[src/rtl/alu_exec.sv]
// alu_exec: datapath end of the ALU control interface.
//
// Combines a shift path (from lhs) and a bitwise logic path (from lhs/rhs
// through a 4-entry truth table) with a selectable carry-in, then registers
// the sum into a one-deep output stage with a valid/ready handshake.
// Also owns the architectural carry flag used by addc/incc/subb.
//
// Optional feature macro: ALU_OVERFLOW_FLAG_EN (adds registered signed
// overflow output `overflow`).
//
// Ports:
//   clk              system clock, rising edge
//   reset_n          synchronous active-low reset
//   in_valid         operation presented
//   in_ready         operation accepted when in_valid && in_ready
//   logic_op[3:0]    logic-unit truth table, indexed by {rhs[i], lhs[i]}
//   shift_select[1:0] lhs path: 00 pass, 01 shl, 10 shr, 11 zero
//   carry_select[1:0] carry-in: 00 zero, 01 carry flag, 10 one, 11 zero
//   lhs, rhs         operands
//   flag_load        restore carry flag from carry_in_restore (blocks accept)
//   carry_in_restore value loaded by flag_load
//   out_valid        result/flags valid
//   out_ready        downstream accepts result
//   result           registered result
//   carry            architectural carry flag (live register)
//   zero             registered result == 0
//   negative         registered result MSB
//   overflow         registered signed overflow (ALU_OVERFLOW_FLAG_EN only)

module alu_exec #(
    parameter int WIDTH = 8
) (
    input  logic             clk,
    input  logic             reset_n,
    input  logic             in_valid,
    output logic             in_ready,
    input  logic [3:0]       logic_op,
    input  logic [1:0]       shift_select,
    input  logic [1:0]       carry_select,
    input  logic [WIDTH-1:0] lhs,
    input  logic [WIDTH-1:0] rhs,
    input  logic             flag_load,
    input  logic             carry_in_restore,
    output logic             out_valid,
    input  logic             out_ready,
    output logic [WIDTH-1:0] result,
    output logic             carry,
    output logic             zero,
    output logic             negative
`ifdef ALU_OVERFLOW_FLAG_EN
    ,
    output logic             overflow
`endif
);

    logic [WIDTH-1:0] s_val;
    logic [WIDTH-1:0] l_val;
    logic             cin;
    logic [WIDTH:0]   sum_full;
    logic [WIDTH-1:0] sum;
    logic             cout;
    logic             accept;

    always_comb begin
        s_val = '0;
        unique case (shift_select)
            2'b00:   s_val = lhs;
            2'b01:   s_val = {lhs[WIDTH-2:0], 1'b0};
            2'b10:   s_val = {1'b0, lhs[WIDTH-1:1]};
            default: s_val = '0;
        endcase
    end

    always_comb begin
        l_val = '0;
        for (int i = 0; i < WIDTH; i++) begin
            l_val[i] = logic_op[{rhs[i], lhs[i]}];
        end
    end

    always_comb begin
        cin = 1'b0;
        unique case (carry_select)
            2'b01:   cin = carry;
            2'b10:   cin = 1'b1;
            default: cin = 1'b0;
        endcase
    end

    // Bit shifted out of the shift path is already gone here, so it never
    // reaches cout.
    assign sum_full = {1'b0, s_val} + {1'b0, l_val} + {{WIDTH{1'b0}}, cin};
    assign sum      = sum_full[WIDTH-1:0];
    assign cout     = sum_full[WIDTH];

    assign in_ready = reset_n && !flag_load && (!out_valid || out_ready);
    assign accept   = in_valid && in_ready;

    always_ff @(posedge clk) begin
        if (!reset_n) begin
            out_valid <= 1'b0;
            result    <= '0;
            carry     <= 1'b0;
            zero      <= 1'b0;
            negative  <= 1'b0;
        end else begin
            // flag_load and accept are mutually exclusive (in_ready low).
            if (flag_load) begin
                carry <= carry_in_restore;
            end
            if (accept) begin
                out_valid <= 1'b1;
                result    <= sum;
                carry     <= cout;
                zero      <= (sum == '0);
                negative  <= sum[WIDTH-1];
            end else if (out_ready) begin
                out_valid <= 1'b0;
            end
        end
    end

`ifdef ALU_OVERFLOW_FLAG_EN
    always_ff @(posedge clk) begin
        if (!reset_n) begin
            overflow <= 1'b0;
        end else if (accept) begin
            overflow <= (s_val[WIDTH-1] == l_val[WIDTH-1]) &&
                        (sum[WIDTH-1] != s_val[WIDTH-1]);
        end
    end
`endif

endmodule

[config.mk]
export PLATFORM = asap7
export DESIGN_NAME = alu_exec
export DESIGN_NICKNAME = d
export VERILOG_FILES = /design/src/rtl/alu_exec.sv
export SDC_FILE = /design/constraint.sdc
export NUM_CORES = 1
export LEC_CHECK = 0
export BUFFER_PORTS_ARGS = -buffer_cell BUFx2_ASAP7_75t_R
export CAP_MARGIN = 20
export CORE_MARGIN = 1.5
export CORE_UTILIZATION = 51
export CORNER = BC
export CTS_BUF_LIST = BUFx4_ASAP7_75t_R
export DETAILED_ROUTE_END_ITERATION = 10
export PLACE_DENSITY = 0.77
export SYNTH_ARGS = -nofsm -noshare
export SYNTH_HDL_FRONTEND = slang
export SYNTH_SLANG_ARGS = --single-unit
export TNS_END_PERCENT = 30
[constraint.sdc]
# times in ps, capacitances in fF
create_clock -name clk -period 270 [get_ports clk]
set_input_delay 27 -clock clk [delete_from_list [all_inputs] [get_ports clk]]
set_output_delay 27 -clock clk [all_outputs]
set_load 3 [all_outputs]
[asap7_excerpts/config.mk]
# Some lines of asap7/config.mk
# The design's config.mk overrides what is set with ?=.
export DONT_USE_CELLS          = *x1p*_ASAP7* *xp*_ASAP7*
export DONT_USE_CELLS          += SDF* ICG*
export MIN_ROUTING_LAYER       ?= M2
export MIN_CLK_ROUTING_LAYER   ?= M4
export MAX_ROUTING_LAYER       ?= M7
[asap7_excerpts/tech.lef]
# Some lines of asap7/lef/asap7_tech_1x_201209.lef
LAYER M2
  TYPE ROUTING ;
  DIRECTION HORIZONTAL ;
  WIDTH 0.018 ;
  PITCH 0.045 0.036 ;
END M2
LAYER M3
  TYPE ROUTING ;
  DIRECTION VERTICAL ;
  PITCH 0.036 ;
  WIDTH 0.018 ;
END M3
LAYER M4
  TYPE ROUTING ;
  DIRECTION HORIZONTAL ;
  PITCH 0.048 ;
  WIDTH 0.024 ;
END M4
LAYER M5
  TYPE ROUTING ;
  DIRECTION VERTICAL ;
  PITCH 0.048 ;
  WIDTH 0.024 ;
END M5
LAYER M6
  TYPE ROUTING ;
  DIRECTION HORIZONTAL ;
  PITCH 0.064 ;
  WIDTH 0.032 ;
END M6
LAYER M7
  TYPE ROUTING ;
  DIRECTION VERTICAL ;
  PITCH 0.064 ;
  WIDTH 0.032 ;
  TYPE ROUTING ;
  DIRECTION VERTICAL ;
END M7
# Some lines of asap7/lef/asap7sc7p5t_28_R_1x_220121a.lef
SITE asap7sc7p5t
  CLASS CORE ;
  SIZE 0.054 BY 0.270 ;
END asap7sc7p5t
[asap7_excerpts/setRC.tcl]
# Some lines of asap7/setRC.tcl
# Resistance in kohm and capacitance in fF, per um of wire. Final timing uses extracted values instead.
set_layer_rc -layer M2 -resistance 4.62311E-02 -capacitance 1.84542E-01
set_layer_rc -layer M3 -resistance 3.63251E-02 -capacitance 1.53955E-01
set_layer_rc -layer M4 -resistance 2.03083E-02 -capacitance 1.89434E-01
set_layer_rc -layer M5 -resistance 1.93005E-02 -capacitance 1.71593E-01
set_layer_rc -layer M6 -resistance 1.18619E-02 -capacitance 1.76146E-01
set_layer_rc -layer M7 -resistance 1.25311E-02 -capacitance 1.47030E-01
set_wire_rc -signal -resistance 3.23151E-02 -capacitance 1.73323E-01
set_wire_rc -clock -resistance 5.13971E-02 -capacitance 1.44549E-01
[asap7_excerpts/cells.lib]
/* An excerpt, not the whole library; the values are those that the flow read. Cells: for some kinds
   of gate, the type with the most total area after synthesis of the first run. Some cells of the
   worst setup path after synthesis of the first run are included. Delay tables are given for some
   arcs of that path, cut to the rows and columns near its slews and loads. Where several tables fit
   an arc's edges, the slowest sets its delay; tables that set no delay on this path are left out.
   The other tables are samples, cut to their first index points. All files have the units and
   conditions of the first. Everything else is left out. */
/* asap7/lib/NLDM/asap7sc7p5t_AO_RVT_FF_nldm_211120.lib.gz */
library (asap7sc7p5t_AO_RVT_FF_nldm_211120) {
  delay_model : table_lookup;
  capacitive_load_unit (1,ff);
  leakage_power_unit : "1pW";
  time_unit : "1ps";
  voltage_unit : "1V";
  nom_temperature : 0;
  nom_voltage : 0.77;
  operating_conditions (PVT_0P77V_0C) {
    process : 1;
    temperature : 0;
    voltage : 0.77;
  }
  lu_table_template (delay_template_7x7_x1) {
    variable_1 : input_net_transition;
    variable_2 : total_output_net_capacitance;
  }
  cell (AO21x1_ASAP7_75t_R) {
    area : 0.08748;
    leakage_power () {
      value : 82.0151;
    }
    pin (Y) {
      direction : output;
      function : "(A1 * A2) + (B)";
    }
    pin (A1) {
      direction : input;
      capacitance : 0.620008;
      rise_capacitance : 0.620008;
      fall_capacitance : 0.611597;
    }
    pin (A2) {
      direction : input;
      capacitance : 0.634173;
      rise_capacitance : 0.634173;
      fall_capacitance : 0.634001;
    }
    pin (B) {
      direction : input;
      capacitance : 0.634463;
      rise_capacitance : 0.626818;
      fall_capacitance : 0.634463;
    }
  }
  cell (AO33x2_ASAP7_75t_R) {
    area : 0.1458;
    pin (Y) {
      direction : output;
      function : "(A1 * A2 * A3) + (B1 * B2 * B3)";
      timing () {
        related_pin : "B3";
        timing_sense : positive_unate;
        timing_type : combinational;
        when : "(A1 * A2 * !A3 * B1 * B2)";
        cell_rise (delay_template_7x7_x1) {
          index_1 ("5, 10");
          index_2 ("1.44, 2.88");
          values ( \
            "21.9097, 25.1181", \
            "22.6272, 25.8335" \
          );
        }
      }
    }
    pin (A1) {
      direction : input;
      capacitance : 0.545852;
      rise_capacitance : 0.540959;
      fall_capacitance : 0.545852;
    }
    pin (A2) {
      direction : input;
      capacitance : 0.48147;
      rise_capacitance : 0.48147;
      fall_capacitance : 0.478782;
    }
    pin (A3) {
      direction : input;
      capacitance : 0.514887;
      rise_capacitance : 0.514887;
      fall_capacitance : 0.511435;
    }
    pin (B1) {
      direction : input;
      capacitance : 0.579361;
      rise_capacitance : 0.578952;
      fall_capacitance : 0.579361;
    }
    pin (B2) {
      direction : input;
      capacitance : 0.521092;
      rise_capacitance : 0.521092;
      fall_capacitance : 0.514242;
    }
    pin (B3) {
      direction : input;
      capacitance : 0.542474;
      rise_capacitance : 0.542474;
      fall_capacitance : 0.534776;
    }
  }
}
/* asap7/lib/NLDM/asap7sc7p5t_INVBUF_RVT_FF_nldm_220122.lib.gz */
library (asap7sc7p5t_INVBUF_RVT_FF_nldm_211120) {
  lu_table_template (delay_template_7x7_x1) {
    variable_1 : input_net_transition;
    variable_2 : total_output_net_capacitance;
  }
  cell (BUFx6f_ASAP7_75t_R) {
    area : 0.1458;
    pin (Y) {
      direction : output;
      function : "A";
      timing () {
        related_pin : "A";
        timing_sense : positive_unate;
        timing_type : combinational;
        cell_rise (delay_template_7x7_x1) {
          index_1 ("5, 10, 20");
          index_2 ("2.88, 5.76, 11.52, 23.04");
          values ( \
            "11.1796, 12.8783, 15.8158, 21.211", \
            "12.7552, 14.4453, 17.3573, 22.7503", \
            "15.2904, 17.0001, 19.9247, 25.3504" \
          );
        }
      }
    }
    pin (A) {
      direction : input;
      capacitance : 1.33316;
      rise_capacitance : 1.33316;
      fall_capacitance : 1.32962;
    }
  }
}
/* asap7/lib/NLDM/asap7sc7p5t_OA_RVT_FF_nldm_211120.lib.gz */
library (asap7sc7p5t_OA_RVT_FF_nldm_211120) {
  power_lut_template (power_template_7x7_x1) {
    variable_1 : input_transition_time;
    variable_2 : total_output_net_capacitance;
  }
  cell (OA211x2_ASAP7_75t_R) {
    area : 0.11664;
    leakage_power () {
      value : 109.87;
    }
    pin (Y) {
      direction : output;
      function : "(A1 * B * C) + (A2 * B * C)";
      internal_power () {
        related_pin : "C";
        when : "(!A1 * A2 * B)";
        rise_power (power_template_7x7_x1) {
          index_1 ("5, 10, 20");
          index_2 ("1.44, 2.88");
          values ( \
            "0.241871, 0.248194", \
            "0.239628, 0.245737", \
            "0.236844, 0.242005" \
          );
        }
      }
    }
    pin (A1) {
      direction : input;
      capacitance : 0.541166;
      rise_capacitance : 0.536639;
      fall_capacitance : 0.541166;
    }
    pin (A2) {
      direction : input;
      capacitance : 0.570419;
      rise_capacitance : 0.570067;
      fall_capacitance : 0.570419;
    }
    pin (B) {
      direction : input;
      capacitance : 0.437017;
      rise_capacitance : 0.437017;
      fall_capacitance : 0.430291;
    }
    pin (C) {
      direction : input;
      capacitance : 0.447261;
      rise_capacitance : 0.447261;
      fall_capacitance : 0.439142;
    }
  }
}
/* asap7/lib/NLDM/asap7sc7p5t_SIMPLE_RVT_FF_nldm_211120.lib.gz */
library (asap7sc7p5t_SIMPLE_RVT_FF_nldm_250407) {
  lu_table_template (delay_template_7x7) {
    variable_1 : input_net_transition;
    variable_2 : total_output_net_capacitance;
  }
  cell (AND2x2_ASAP7_75t_R) {
    area : 0.08748;
    pin (Y) {
      direction : output;
      function : "(A * B)";
      timing () {
        related_pin : "A";
        timing_sense : positive_unate;
        timing_type : combinational;
        cell_fall (delay_template_7x7) {
          index_1 ("5, 10, 20");
          index_2 ("1.44, 2.88, 5.76");
          values ( \
            "14.7889, 17.0451, 20.8803", \
            "16.4898, 18.7461, 22.5859", \
            "19.8157, 22.0731, 25.917" \
          );
        }
      }
    }
    pin (A) {
      direction : input;
      capacitance : 0.565527;
      rise_capacitance : 0.565527;
      fall_capacitance : 0.554236;
    }
    pin (B) {
      direction : input;
      capacitance : 0.577011;
      rise_capacitance : 0.576139;
      fall_capacitance : 0.577011;
    }
  }
  cell (NAND2x1_ASAP7_75t_R) {
    area : 0.08748;
    cell_leakage_power : 73.0228;
    leakage_power () {
      value : 73.0228;
    }
    pin (Y) {
      direction : output;
      function : "(!A) + (!B)";
      timing () {
        related_pin : "A";
        timing_sense : negative_unate;
        timing_type : combinational;
        cell_fall (delay_template_7x7) {
          index_1 ("10, 20");
          index_2 ("0.72, 1.44, 2.88");
          values ( \
            "6.52672, 8.19198, 11.166", \
            "7.63134, 9.55224, 12.9468" \
          );
        }
      }
    }
    pin (A) {
      direction : input;
      capacitance : 1.07898;
      rise_capacitance : 1.07898;
      fall_capacitance : 1.04531;
    }
    pin (B) {
      direction : input;
      capacitance : 1.08055;
      rise_capacitance : 1.07894;
      fall_capacitance : 1.08055;
    }
  }
}
/* asap7/lib/NLDM/asap7sc7p5t_SEQ_RVT_FF_nldm_220123.lib */
library (asap7sc7p5t_SEQ_RVT_FF_nldm_220123) {
  power_lut_template (passive_power_template_7x1) {
    variable_1 : input_transition_time;
  }
  cell (DFFHQNx1_ASAP7_75t_R) {
    area : 0.2916;
    leakage_power () {
      value : 150.698;
    }
    pin (QN) {
      direction : output;
      function : "IQN";
    }
    pin (CLK) {
      direction : input;
      capacitance : 0.52201;
      rise_capacitance : 0.517449;
      fall_capacitance : 0.52201;
      internal_power () {
        when : "(!D * !QN)";
        fall_power (passive_power_template_7x1) {
          index_1 ("5, 10");
          values ( \
            "0.729938, 0.724046" \
          );
        }
      }
    }
    pin (D) {
      direction : input;
      capacitance : 0.62135;
      rise_capacitance : 0.62135;
      fall_capacitance : 0.619256;
    }
    ff (IQN,IQNN) {
      clocked_on : "CLK";
      next_state : "!D";
    }
  }
}
# Cells and area after synthesis of the first run, for the excerpt's cell types
# synth_cell_usage
lib_cell,n,area_um2
DFFHQNx1,11,3.208
OA211x2,24,2.799
NAND2x1,25,2.187
AO21x1,18,1.575
AND2x2,10,0.875
BUFx6f,3,0.437
AO33x2,1,0.146
types not in the excerpt (26),118,11.679
all cells,210,22.905

# Slew, load and delay along the worst setup path after synthesis of the first run
# Ideal clock, no wire load.
# synth_path_start
path_type,input -> register
port_arrival_ps,27.0
# synth_arcs
lib_cell,pins,edge_in_out,in_slew_ps,load_cap_fF,arc_delay_ps
BUFx6f,A->Y,rise->rise,0.0,8.12,12.5
NAND2x1,A->Y,rise->fall,11.5,0.43,6.0
OA211x2,B->Y,fall->fall,5.6,0.63,24.2
AO21x1,B->Y,fall->fall,9.2,2.24,20.2
FAx1,B->CON,fall->rise,14.3,2.73,28.2
FAx1,A->CON,rise->fall,46.3,2.68,27.0
OR3x1,A->Y,fall->fall,38.8,1.15,27.9
AND2x2,A->Y,fall->fall,11.4,2.03,17.9
OAI21x1,B->Y,fall->rise,8.7,0.61,5.3
AND4x1,C->Y,rise->rise,11.5,2.00,26.9
AND5x2,D->Y,rise->rise,18.2,0.54,29.8
AO33x2,B3->Y,rise->rise,9.6,0.62,20.8
# synth_capture
arrival_ps,273.7
required_time_ps,254.7
setup_slack_ps,-19.0

==> flow_summary.json, run 1 <==
{
  "peakVddDrop_mv": 1.96,
  "final_util_pct": 66.3,
  "seq_area_frac_synth_pct": 14.0,
  "syn_inst": 210,
  "p_leak_nw": 17.9,
  "rsz0062_at_grt": "yes",
  "setup_violations": 0,
  "pre_cts_slack_ps": -21.8,
  "dieArea_sq_um": 94.1,
  "criticalPathCategory": "flip-flop to flip-flop",
  "die_h_um": 9.70,
  "crit_fanout": 3,
  "gp_congestion": 0.515,
  "grt_pass1_wl_um": 762,
  "min_period_ps": 266,
  "synthToLayoutAreaGrowth_pct": 24.6,
  "num_rows": 24,
  "drive_gt1_share_pct": 52.6,
  "syn_area_per_cell_sq_um": 0.109,
  "finalWirelength_um": 452,
  "slew_viol_final": 0,
  "post-route-period-util_pct": 98.5,
  "power.switching_uw": 103,
  "synth-warning-count": 1,
  "cts_setup_buffers": 0,
  "globalRouteTotalUtil_pct": 5.80,
  "start_util_pct": 53.2,
  "io_pins": 43,
  "cts_tree": "built",
  "final.setup_skew_ps": 0.693,
  "fin_ws_ps": 4.17,
  "synthTopCellsByArea": "DFFHQNx1 (14%), OA211x2 (12%), NAND2x1 (9.5%)",
  "slowest_delay_ps": 40,
  "fill_cells": 264,
  "p_int_uw": 194,
  "htree_levels": 1,
  "mostFrequentLayoutCells": "BUFx2 (42), INVx1 (31), NAND2x1 (25), OA211x2 (24), BUFx3 (20)",
  "power_frac_clock_pct": 18.5,
  "tightest_slew_ps": 70.7,
  "hp-class": "primary input to flip-flop",
  "die_width_um": 9.70,
  "grt_pass1_vias": 1836,
  "vias_per_cell": 6.11,
  "overflow": 0,
  "routedWlPerCell_um": 1.44,
  "ys_seq_elements": 11,
  "maxCapViolCount": 0,
  "combPwrFrac_pct": 58.7,
  "synth_cell_types": 33,
  "nNetsFinal": 299,
  "relSlewSlack_pct": 77.9,
  "clkLatencyLatePin_ps": 35,
  "drtPass1Iterations": 2,
  "crit_chain": "OR3x1 > OA21x2 > FAx1 > FAx1 > OR3x1 > AND4x2 > OR2x2 > XNOR2x2 > AND5x2 > AO33x2",
  "p_sw_share_pct": 34.7,
  "cp_top_family": "simple AND/OR/NAND/NOR gates",
  "syn_nets": 242,
  "cp_slowest_cell": "DFFHQNx1",
  "postCtsResizedCells": 0,
  "power_density_nw_per_um2": 10400,
  "syn-cell-area_sq_um": 22.9,
  "finalHoldViolCount": 0,
  "fmax_mhz": 3760,
  "start_kind": "flip-flop",
  "layout_commonest_cell": "BUFx2",
  "cts_root_buf": "BUFx4",
  "drcViolationCount": 0,
  "required_ps": 299,
  "synth.largest_area_cell": "DFFHQNx1",
  "cts_made_buffers": 3,
  "cts.sinks": 11,
  "pwr-share-seq_pct": 22.9,
  "cp_num_buf_inv": 0,
  "finalPower_uw": 298,
  "cts.path.max_buffers": 2,
  "dr.first_iter.drc_count": 21,
  "outcome": "completed",
  "core-area_sq_um": 43.0,
  "synth.top_cell.area_share_pct": 14.0,
  "post-dp-hpwl_um": 404,
  "endpoint_kind": "flip-flop",
  "numPortBuffers": 42,
  "clk_pin_slew_ps": 11,
  "antenna_left": 0,
  "cts_hold_buf": 0,
  "num_antenna_cells": 0,
  "vias": 1917,
  "critPathArrivalTime_ps": 295,
  "grt_max_degree": 14
}
## layer usage
| layer | wire length [um] | track usage [%] |
|---|---|---|
| M2 | 181 | 11.3 |
| M3 | 220 | 12.6 |
| M4 | 41 | 2.31 |
| M5 | 10 | 1.65 |
| M6 | 0 | 0 |
| M7 | 0 | 0 |
## kinds of logic after synthesis
kind of cell | synth area share, %
adder cells (fa/ha/maj) | 2.93
flip-flops | 14.0
AND/OR/NAND/NOR | 27.7
AO/OA/AOI/OAI | 39.8
buffers and inverters | 10.7
XOR/XNOR | 4.90
## per-stage QoR
step	TNS (ps)	hold WS [ps]	instances	cell area (sq um)
6_report	0	12.0	314	28.5
5_1_grt	-3.70	11.2	314	28.5
2_1_floorplan	-11.9	27.2	210	23.1
3_3_place_gp	-41.3	40.5	310	28.1
3_5_place_dp	-54.6	40.6	310	28.1
4_1_cts	0	11.7	314	28.5
## power by group through the flow
stage	Clock, mW	Combinational [mW]	Sequential, mW
6_report	0.0550	0.175	0.0680
5_1_grt	0.0567	0.182	0.0681
4_1_cts	0.0551	0.176	0.0680
3_5_place_dp	0	0.175	0.0698
3_3_place_gp	0	0.174	0.0698
2_1_floorplan	0	0.139	0.0696
## cells in the mapped netlist (all sizes together)
| master | n |
|---|---|
| FA | 2 |
| INV | 33 |
| OA22 | 4 |
| NOR3 | 1 |
| AO21 | 18 |
| OR3 | 6 |
| NAND2 | 25 |
| NOR2 | 11 |
| OA211 | 24 |
| XOR2 | 2 |
| OA21 | 15 |
| OAI21 | 3 |
| AO221 | 1 |
| AND2 | 10 |
| DFFHQN | 11 |
| AND3 | 3 |
| BUF | 10 |
| OR2 | 4 |
| AOI21 | 2 |
| AND4 | 2 |
| AND5 | 1 |
| AOI211 | 4 |
| XNOR2 | 5 |
| AO211 | 3 |
| AOI22 | 1 |
| AO33 | 1 |
| MAJ | 2 |
| AOI221 | 1 |
| OR4 | 5 |
## cell type report
cell class,count,area (sq um),share of cell area [%]
Clock buffer,4,0.408,1.43
Inverter,33,1.47,5.16
Multi-Input combinational cell,156,17.2,60.4
Sequential cell,11,3.21,11.2
Tap cell,48,1.40,4.90
Timing Repair Buffer,62,4.81,16.9
## sequential cells by signal (all words and copies together) (netlist names)
register / flops
result: 8
out_valid: 1
carry: 1
zero: 1
## path summary, 6_finish.rpt
| check | endpoint | from | slack, ps | depth (start not counted) |
|---|---|---|---|---|
| hold / removal | out_valid$_SDFFE_PN0P_ | out_ready | 12 | 3 |
| hold reg to reg | result[2]$_SDFFE_PN0P_ | result[2]$_SDFFE_PN0P_ | 43 | 1 |
| setup reg to reg | zero$_SDFFE_PN0P_ | carry$_SDFFE_PN0P_ | 4 | 10 |
| setup / recovery | zero$_SDFFE_PN0P_ | carry$_SDFFE_PN0P_ | 4 | 10 |
## worst register-to-register path, stage by stage, from the launching register on
cell and delay [ps]:
DFFHQNx1 40, OR3x1 22, OA21x2 15, FAx1 27, FAx1 28, OR3x1 28
AND4x2 15, OR2x2 16, XNOR2x2 22, AND5x2 26, AO33x2 21
(Power assumes the default switching activity.)
==> run 2: changes to the inputs <==
--- a/config.mk
+++ b/config.mk
@@ -13,6 +13,7 @@
 export CTS_BUF_LIST = BUFx4_ASAP7_75t_R
 export DETAILED_ROUTE_END_ITERATION = 10
 export PLACE_DENSITY = 0.77
+export REMOVE_ABC_BUFFERS = 1
 export SYNTH_ARGS = -nofsm -noshare
 export SYNTH_HDL_FRONTEND = slang
 export SYNTH_SLANG_ARGS = --single-unit
==> flow_summary.json, run 2 (synthesized netlist as in run 1, its figures left out) <==
{
  "final-instance-count-excl-fill": 313,
  "finalPower_uw": 299,
  "routedWlPerCell_um": 1.46,
  "num_rows": 24,
  "cts_hold_buf": 0,
  "dp_cells": 309,
  "cts_setup_buffers": 0,
  "power.switching_uw": 103,
  "cts_tree": "built",
  "finalWirelength_um": 457,
  "cts_made_buffers": 3,
  "slew_viol_final": 0,
  "mostFrequentLayoutCells": "BUFx2 (42), INVx1 (31), NAND2x1 (25), OA211x2 (24), BUFx3 (19)",
  "die_h_um": 9.70,
  "required_ps": 299,
  "start_util_pct": 53.2,
  "fmax_mhz": 3750,
  "cts.path.max_buffers": 2,
  "die_width_um": 9.70,
  "clkLatencyLatePin_ps": 35,
  "power_density_nw_per_um2": 10500,
  "gp_congestion": 0.523,
  "p_sw_share_pct": 34.5,
  "finalHoldViolCount": 0,
  "synthToLayoutAreaGrowth_pct": 24.3,
  "largest_reg_flops": 8,
  "overflow": 0,
  "slowest_delay_ps": 39,
  "grt_pass1_wl_um": 767,
  "outcome": "completed",
  "crit_fanout": 3,
  "final.setup_skew_ps": 0.956,
  "cp_slowest_cell": "DFFHQNx1",
  "vias_per_cell": 6.23,
  "cts_root_buf": "BUFx4",
  "min_period_ps": 267,
  "maxCapViolCount": 0,
  "setup_violations": 0,
  "largest-register": "result",
  "rsz0062_at_grt": "yes",
  "grt_pass1_vias": 1806,
  "io_pins": 43,
  "post-route-period-util_pct": 98.9,
  "antenna_left": 0,
  "critPathArrivalTime_ps": 296,
  "grt_max_degree": 14,
  "cts.sinks": 11,
  "pwr-share-seq_pct": 22.7,
  "htree_levels": 1,
  "final_util_pct": 66.1,
  "tightest_slew_ps": 72.8,
  "drcViolationCount": 0,
  "globalRouteTotalUtil_pct": 5.92,
  "clk_pin_slew_ps": 11,
  "core-area_sq_um": 43.0,
  "hp-class": "primary input to flip-flop",
  "cp_top_family": "simple AND/OR/NAND/NOR gates",
  "nNetsFinal": 298,
  "post-dp-hpwl_um": 411,
  "setup_tns_ps": 0,
  "drive_gt1_share_pct": 52.5,
  "power_frac_clock_pct": 18.3,
  "dr.first_iter.drc_count": 19,
  "cp_num_buf_inv": 0,
  "start_kind": "flip-flop",
  "p_leak_nw": 17.9,
  "dieArea_sq_um": 94.1,
  "relSlewSlack_pct": 77.3,
  "num_antenna_cells": 0,
  "criticalPathCategory": "flip-flop to flip-flop",
  "place_area_sq_um": 28.1,
  "final_area_sq_um": 28.5,
  "drtPass1Iterations": 4,
  "vias": 1949,
  "layout_commonest_cell": "BUFx2",
  "crit_chain": "OR3x1 > OA21x2 > FAx1 > FAx1 > OR3x1 > AND4x2 > OR2x2 > XNOR2x2 > AND5x2 > AO33x2",
  "endpoint_kind": "flip-flop",
  "peakVddDrop_mv": 1.83,
  "p_int_uw": 196,
  "combPwrFrac_pct": 59.0,
  "numPortBuffers": 42
}
## run 2: cell count changes in the layout (fill, tap and decap cells not counted)
cell   change
BUFx3      -1
## run 2: worst paths after layout
path / startpoint / endpoint / slack, ps / depth (start not counted)
max: carry$_SDFFE_PN0P_ / zero$_SDFFE_PN0P_ / 3 / 10
min reg2reg: result[2]$_SDFFE_PN0P_ / result[2]$_SDFFE_PN0P_ / 42 / 1
min: out_ready / out_valid$_SDFFE_PN0P_ / 12 / 3
max reg2reg: carry$_SDFFE_PN0P_ / zero$_SDFFE_PN0P_ / 3 / 10
## run 2: repair_timing
| item | in CTS | in global routing |
|---|---|---|
| hold endpoints to repair | 0 | 0 |
| gates resized for setup | 0 | 0 |
| setup endpoints to repair | 0 | 1 |
## run 2: cell type report
| type | count | area (sq um) |
|---|---|---|
| multi-input combinational | 156 | 17.2 |
| fill | 261 | 14.6 |
| timing repair buffer | 61 | 4.72 |
| sequential | 11 | 3.21 |
| inverter | 33 | 1.47 |
| tap | 48 | 1.40 |
| clock buffer | 4 | 0.408 |
## run 2: metal layers
metal | up-vias | part of all wire [%] | wire, um | track usage, %
M1 | 841 | - | - | -
M2 | 1021 | 38 | 175 | 11.7
M3 | 75 | 48 | 221 | 12.4
M4 | 12 | 11 | 49 | 3.02
M5 | 0 | 2.2 | 10 | 1.56
M6 | 0 | 0 | 0 | 0
M7 | - | 0 | 0 | 0
## run 2: worst min-delay path, delay by kind of cell
| family | cells | cell delay (ps) |
|---|---|---|
| AOI/OAI and AO/OA | 1 | 15 |
| and+or+nand+nor | 1 | 6 |
| buffers and inverters | 1 | 11 |
## run 2: through the flow
stage,hold WS (ps),worst slack (ps)
global placement,40.7,-24.6
finish,11.8,3.03
CTS,11.0,0.847
floorplan,27.2,-10.4
global route,11.3,-5.12
detailed placement,41.3,-29.4
## run 2: power by group through the flow
stage / registers [mW] / logic, mW / clock network [mW]
final: 0.0680 / 0.176 / 0.0546
after global routing: 0.0681 / 0.184 / 0.0576
after CTS: 0.0680 / 0.177 / 0.0555
after detailed placement: 0.0698 / 0.177 / 0
after global placement: 0.0698 / 0.176 / 0
after floorplan: 0.0696 / 0.129 / 0
==> run 3: changes to the inputs <==
--- a/config.mk
+++ b/config.mk
@@ -8,11 +8,11 @@
 export BUFFER_PORTS_ARGS = -buffer_cell BUFx2_ASAP7_75t_R
 export CAP_MARGIN = 20
 export CORE_MARGIN = 1.5
-export CORE_UTILIZATION = 51
+export CORE_UTILIZATION = 47
 export CORNER = BC
-export CTS_BUF_LIST = BUFx4_ASAP7_75t_R
+export CTS_BUF_LIST = BUFx8_ASAP7_75t_R
 export DETAILED_ROUTE_END_ITERATION = 10
-export PLACE_DENSITY = 0.77
+export PLACE_DENSITY = 0.69
 export REMOVE_ABC_BUFFERS = 1
 export SYNTH_ARGS = -nofsm -noshare
 export SYNTH_HDL_FRONTEND = slang
==> constraint.sdc (replaced) <==
# times in ps, capacitances in fF
create_clock -name clk -period 280 [get_ports clk]
set_input_delay 28 -clock clk [delete_from_list [all_inputs] [get_ports clk]]
set_output_delay 28 -clock clk [all_outputs]
set_load 3 [all_outputs]
==> flow_summary.json, run 3 (synthesized netlist as in run 1, its figures left out) <==
{
  "post-dp-hpwl_um": 428,
  "fin_ws_ps": 12.9,
  "dieArea_sq_um": 99.6,
  "slowest_delay_ps": 37,
  "pre_cts_slack_ps": -18.9,
  "crit_fanout": 3,
  "fmax_mhz": 3740,
  "hold_slack_ps": 16.5,
  "core-area_sq_um": 47.0,
  "place_area_sq_um": 28.0,
  "cts_tree": "built",
  "pwr-share-seq_pct": 21.5,
  "wirelength_m2_um": 185,
  "vias_per_cell": 6.13,
  "cts.path.max_buffers": 2,
  "outcome": "completed",
  "required_ps": 304,
  "grt_pass1_wl_um": 774,
  "critPathArrivalTime_ps": 291,
  "combPwrFrac_pct": 55.4,
  "finalHoldViolCount": 0,
  "power.switching_uw": 103,
  "antenna_left": 0,
  "cts_hold_buf": 0,
  "peakVddDrop_mv": 1.80,
  "power_density_nw_per_um2": 10700,
  "min_period_ps": 267,
  "largest-register": "result",
  "htree_levels": 1,
  "clkLatencyLatePin_ps": 32,
  "criticalPathCategory": "flip-flop to flip-flop",
  "finalWirelength_um": 480,
  "largest_reg_flops": 8,
  "die_width_um": 9.98,
  "dr.first_iter.drc_count": 29,
  "relSlewSlack_pct": 77.1,
  "finalPower_uw": 307,
  "overflow": 0,
  "final.setup_skew_ps": 0.601,
  "rsz0062_at_grt": "no",
  "drtPass1Iterations": 4,
  "layout_commonest_cell": "BUFx2",
  "cts_root_buf": "BUFx8",
  "wl_m3_um": 234,
  "cts_setup_buffers": 0,
  "num_rows": 25,
  "post-route-period-util_pct": 95.4,
  "maxCapViolCount": 0,
  "crit_chain": "OR3x1 > OA21x2 > FAx1 > FAx1 > OR3x1 > AND2x2 > OAI21x1 > AND4x1 > AND5x2 > AO33x2",
  "mostFrequentLayoutCells": "BUFx2 (42), INVx1 (32), NAND2x1 (25), OA211x2 (24)",
  "cp_slowest_cell": "DFFHQNx1",
  "nNetsFinal": 297,
  "grt_pass1_vias": 1855,
  "p_int_uw": 204,
  "drcViolationCount": 0,
  "tightest_slew_ps": 73.2,
  "start_kind": "flip-flop",
  "die_h_um": 9.98,
  "num_antenna_cells": 0,
  "gp_congestion": 0.536,
  "vias": 1926,
  "numPortBuffers": 42,
  "endpoint_kind": "flip-flop",
  "dp_cells": 310,
  "postCtsResizedCells": 0,
  "grt_max_degree": 14,
  "p_leak_nw": 18.0,
  "io_pins": 43,
  "final-instance-count-excl-fill": 314,
  "clk_pin_slew_ps": 8,
  "start_util_pct": 48.7,
  "globalRouteTotalUtil_pct": 5.98,
  "hp-class": "primary input to flip-flop",
  "final_area_sq_um": 28.6,
  "cts.sinks": 11,
  "cts_made_buffers": 3,
  "routedWlPerCell_um": 1.53,
  "drive_gt1_share_pct": 51.9,
  "synthToLayoutAreaGrowth_pct": 24.8,
  "power_frac_clock_pct": 23.1,
  "slew_viol_final": 0,
  "setup_violations": 0,
  "p_sw_share_pct": 33.6,
  "wl_m4_um": 49
}
==> run 3: power groups by stage <==
| stage | clock, mW | sequential [mW] | combinational, mW |
|---|---|---|---|
| floorplan | 0 | 0.0671 | 0.124 |
| global placement | 0 | 0.0672 | 0.169 |
| detailed placement | 0 | 0.0673 | 0.171 |
| CTS | 0.0714 | 0.0659 | 0.171 |
| global route | 0.0735 | 0.0660 | 0.178 |
| finish | 0.0710 | 0.0659 | 0.170 |
==> run 3: routing by layer <==
| layer | share of wire, % | track usage, % | vias to the layer above |
|---|---|---|---|
| M4 | 10 | 2.90 | 10 |
| M1 | - | - | 839 |
| M3 | 49 | 12.6 | 66 |
| M2 | 39 | 11.5 | 1011 |
| M6 | 0 | 0 | 0 |
| M7 | 0 | 0 | - |
| M5 | 2.3 | 1.86 | 0 |
==> run 3: final cells by class <==
| cell class | count | area (sq um) |
|---|---|---|
| Fill cell | 287 | 18.4 |
| Multi-Input combinational cell | 156 | 17.2 |
| Timing Repair Buffer | 60 | 4.64 |
| Sequential cell | 11 | 3.21 |
| Inverter | 33 | 1.47 |
| Tap cell | 50 | 1.46 |
| Clock buffer | 3 | 0.525 |
| Clock inverter | 1 | 0.0437 |
==> run 3: path summary, 6_finish.rpt <==
path                           from                     end  slack (ps)  cells after the start
max              carry$_SDFFE_PN0P_       zero$_SDFFE_PN0P_          13                     10
min                       out_ready  out_valid$_SDFFE_PN0P_          17                      3
max reg2reg      carry$_SDFFE_PN0P_       zero$_SDFFE_PN0P_          13                     10
min reg2reg  result[2]$_SDFFE_PN0P_  result[2]$_SDFFE_PN0P_          41                      1
==> run 3: critical path, delay by kind of cell (launching register included) <==
family	cells	cell delay [ps]
simple gates	5	125
fa+ha+maj	2	54
compound gates	3	41
flops	1	37
==> run 3: stage by stage <==
step | utilization [%] | setup TNS [ps]
floorplan | - | -1.43
global route | 60.8 | 0
finish | 60.8 | 0
CTS | 60.8 | 0
detailed placement | 59.6 | -37.6
global placement | 59.6 | -29.7
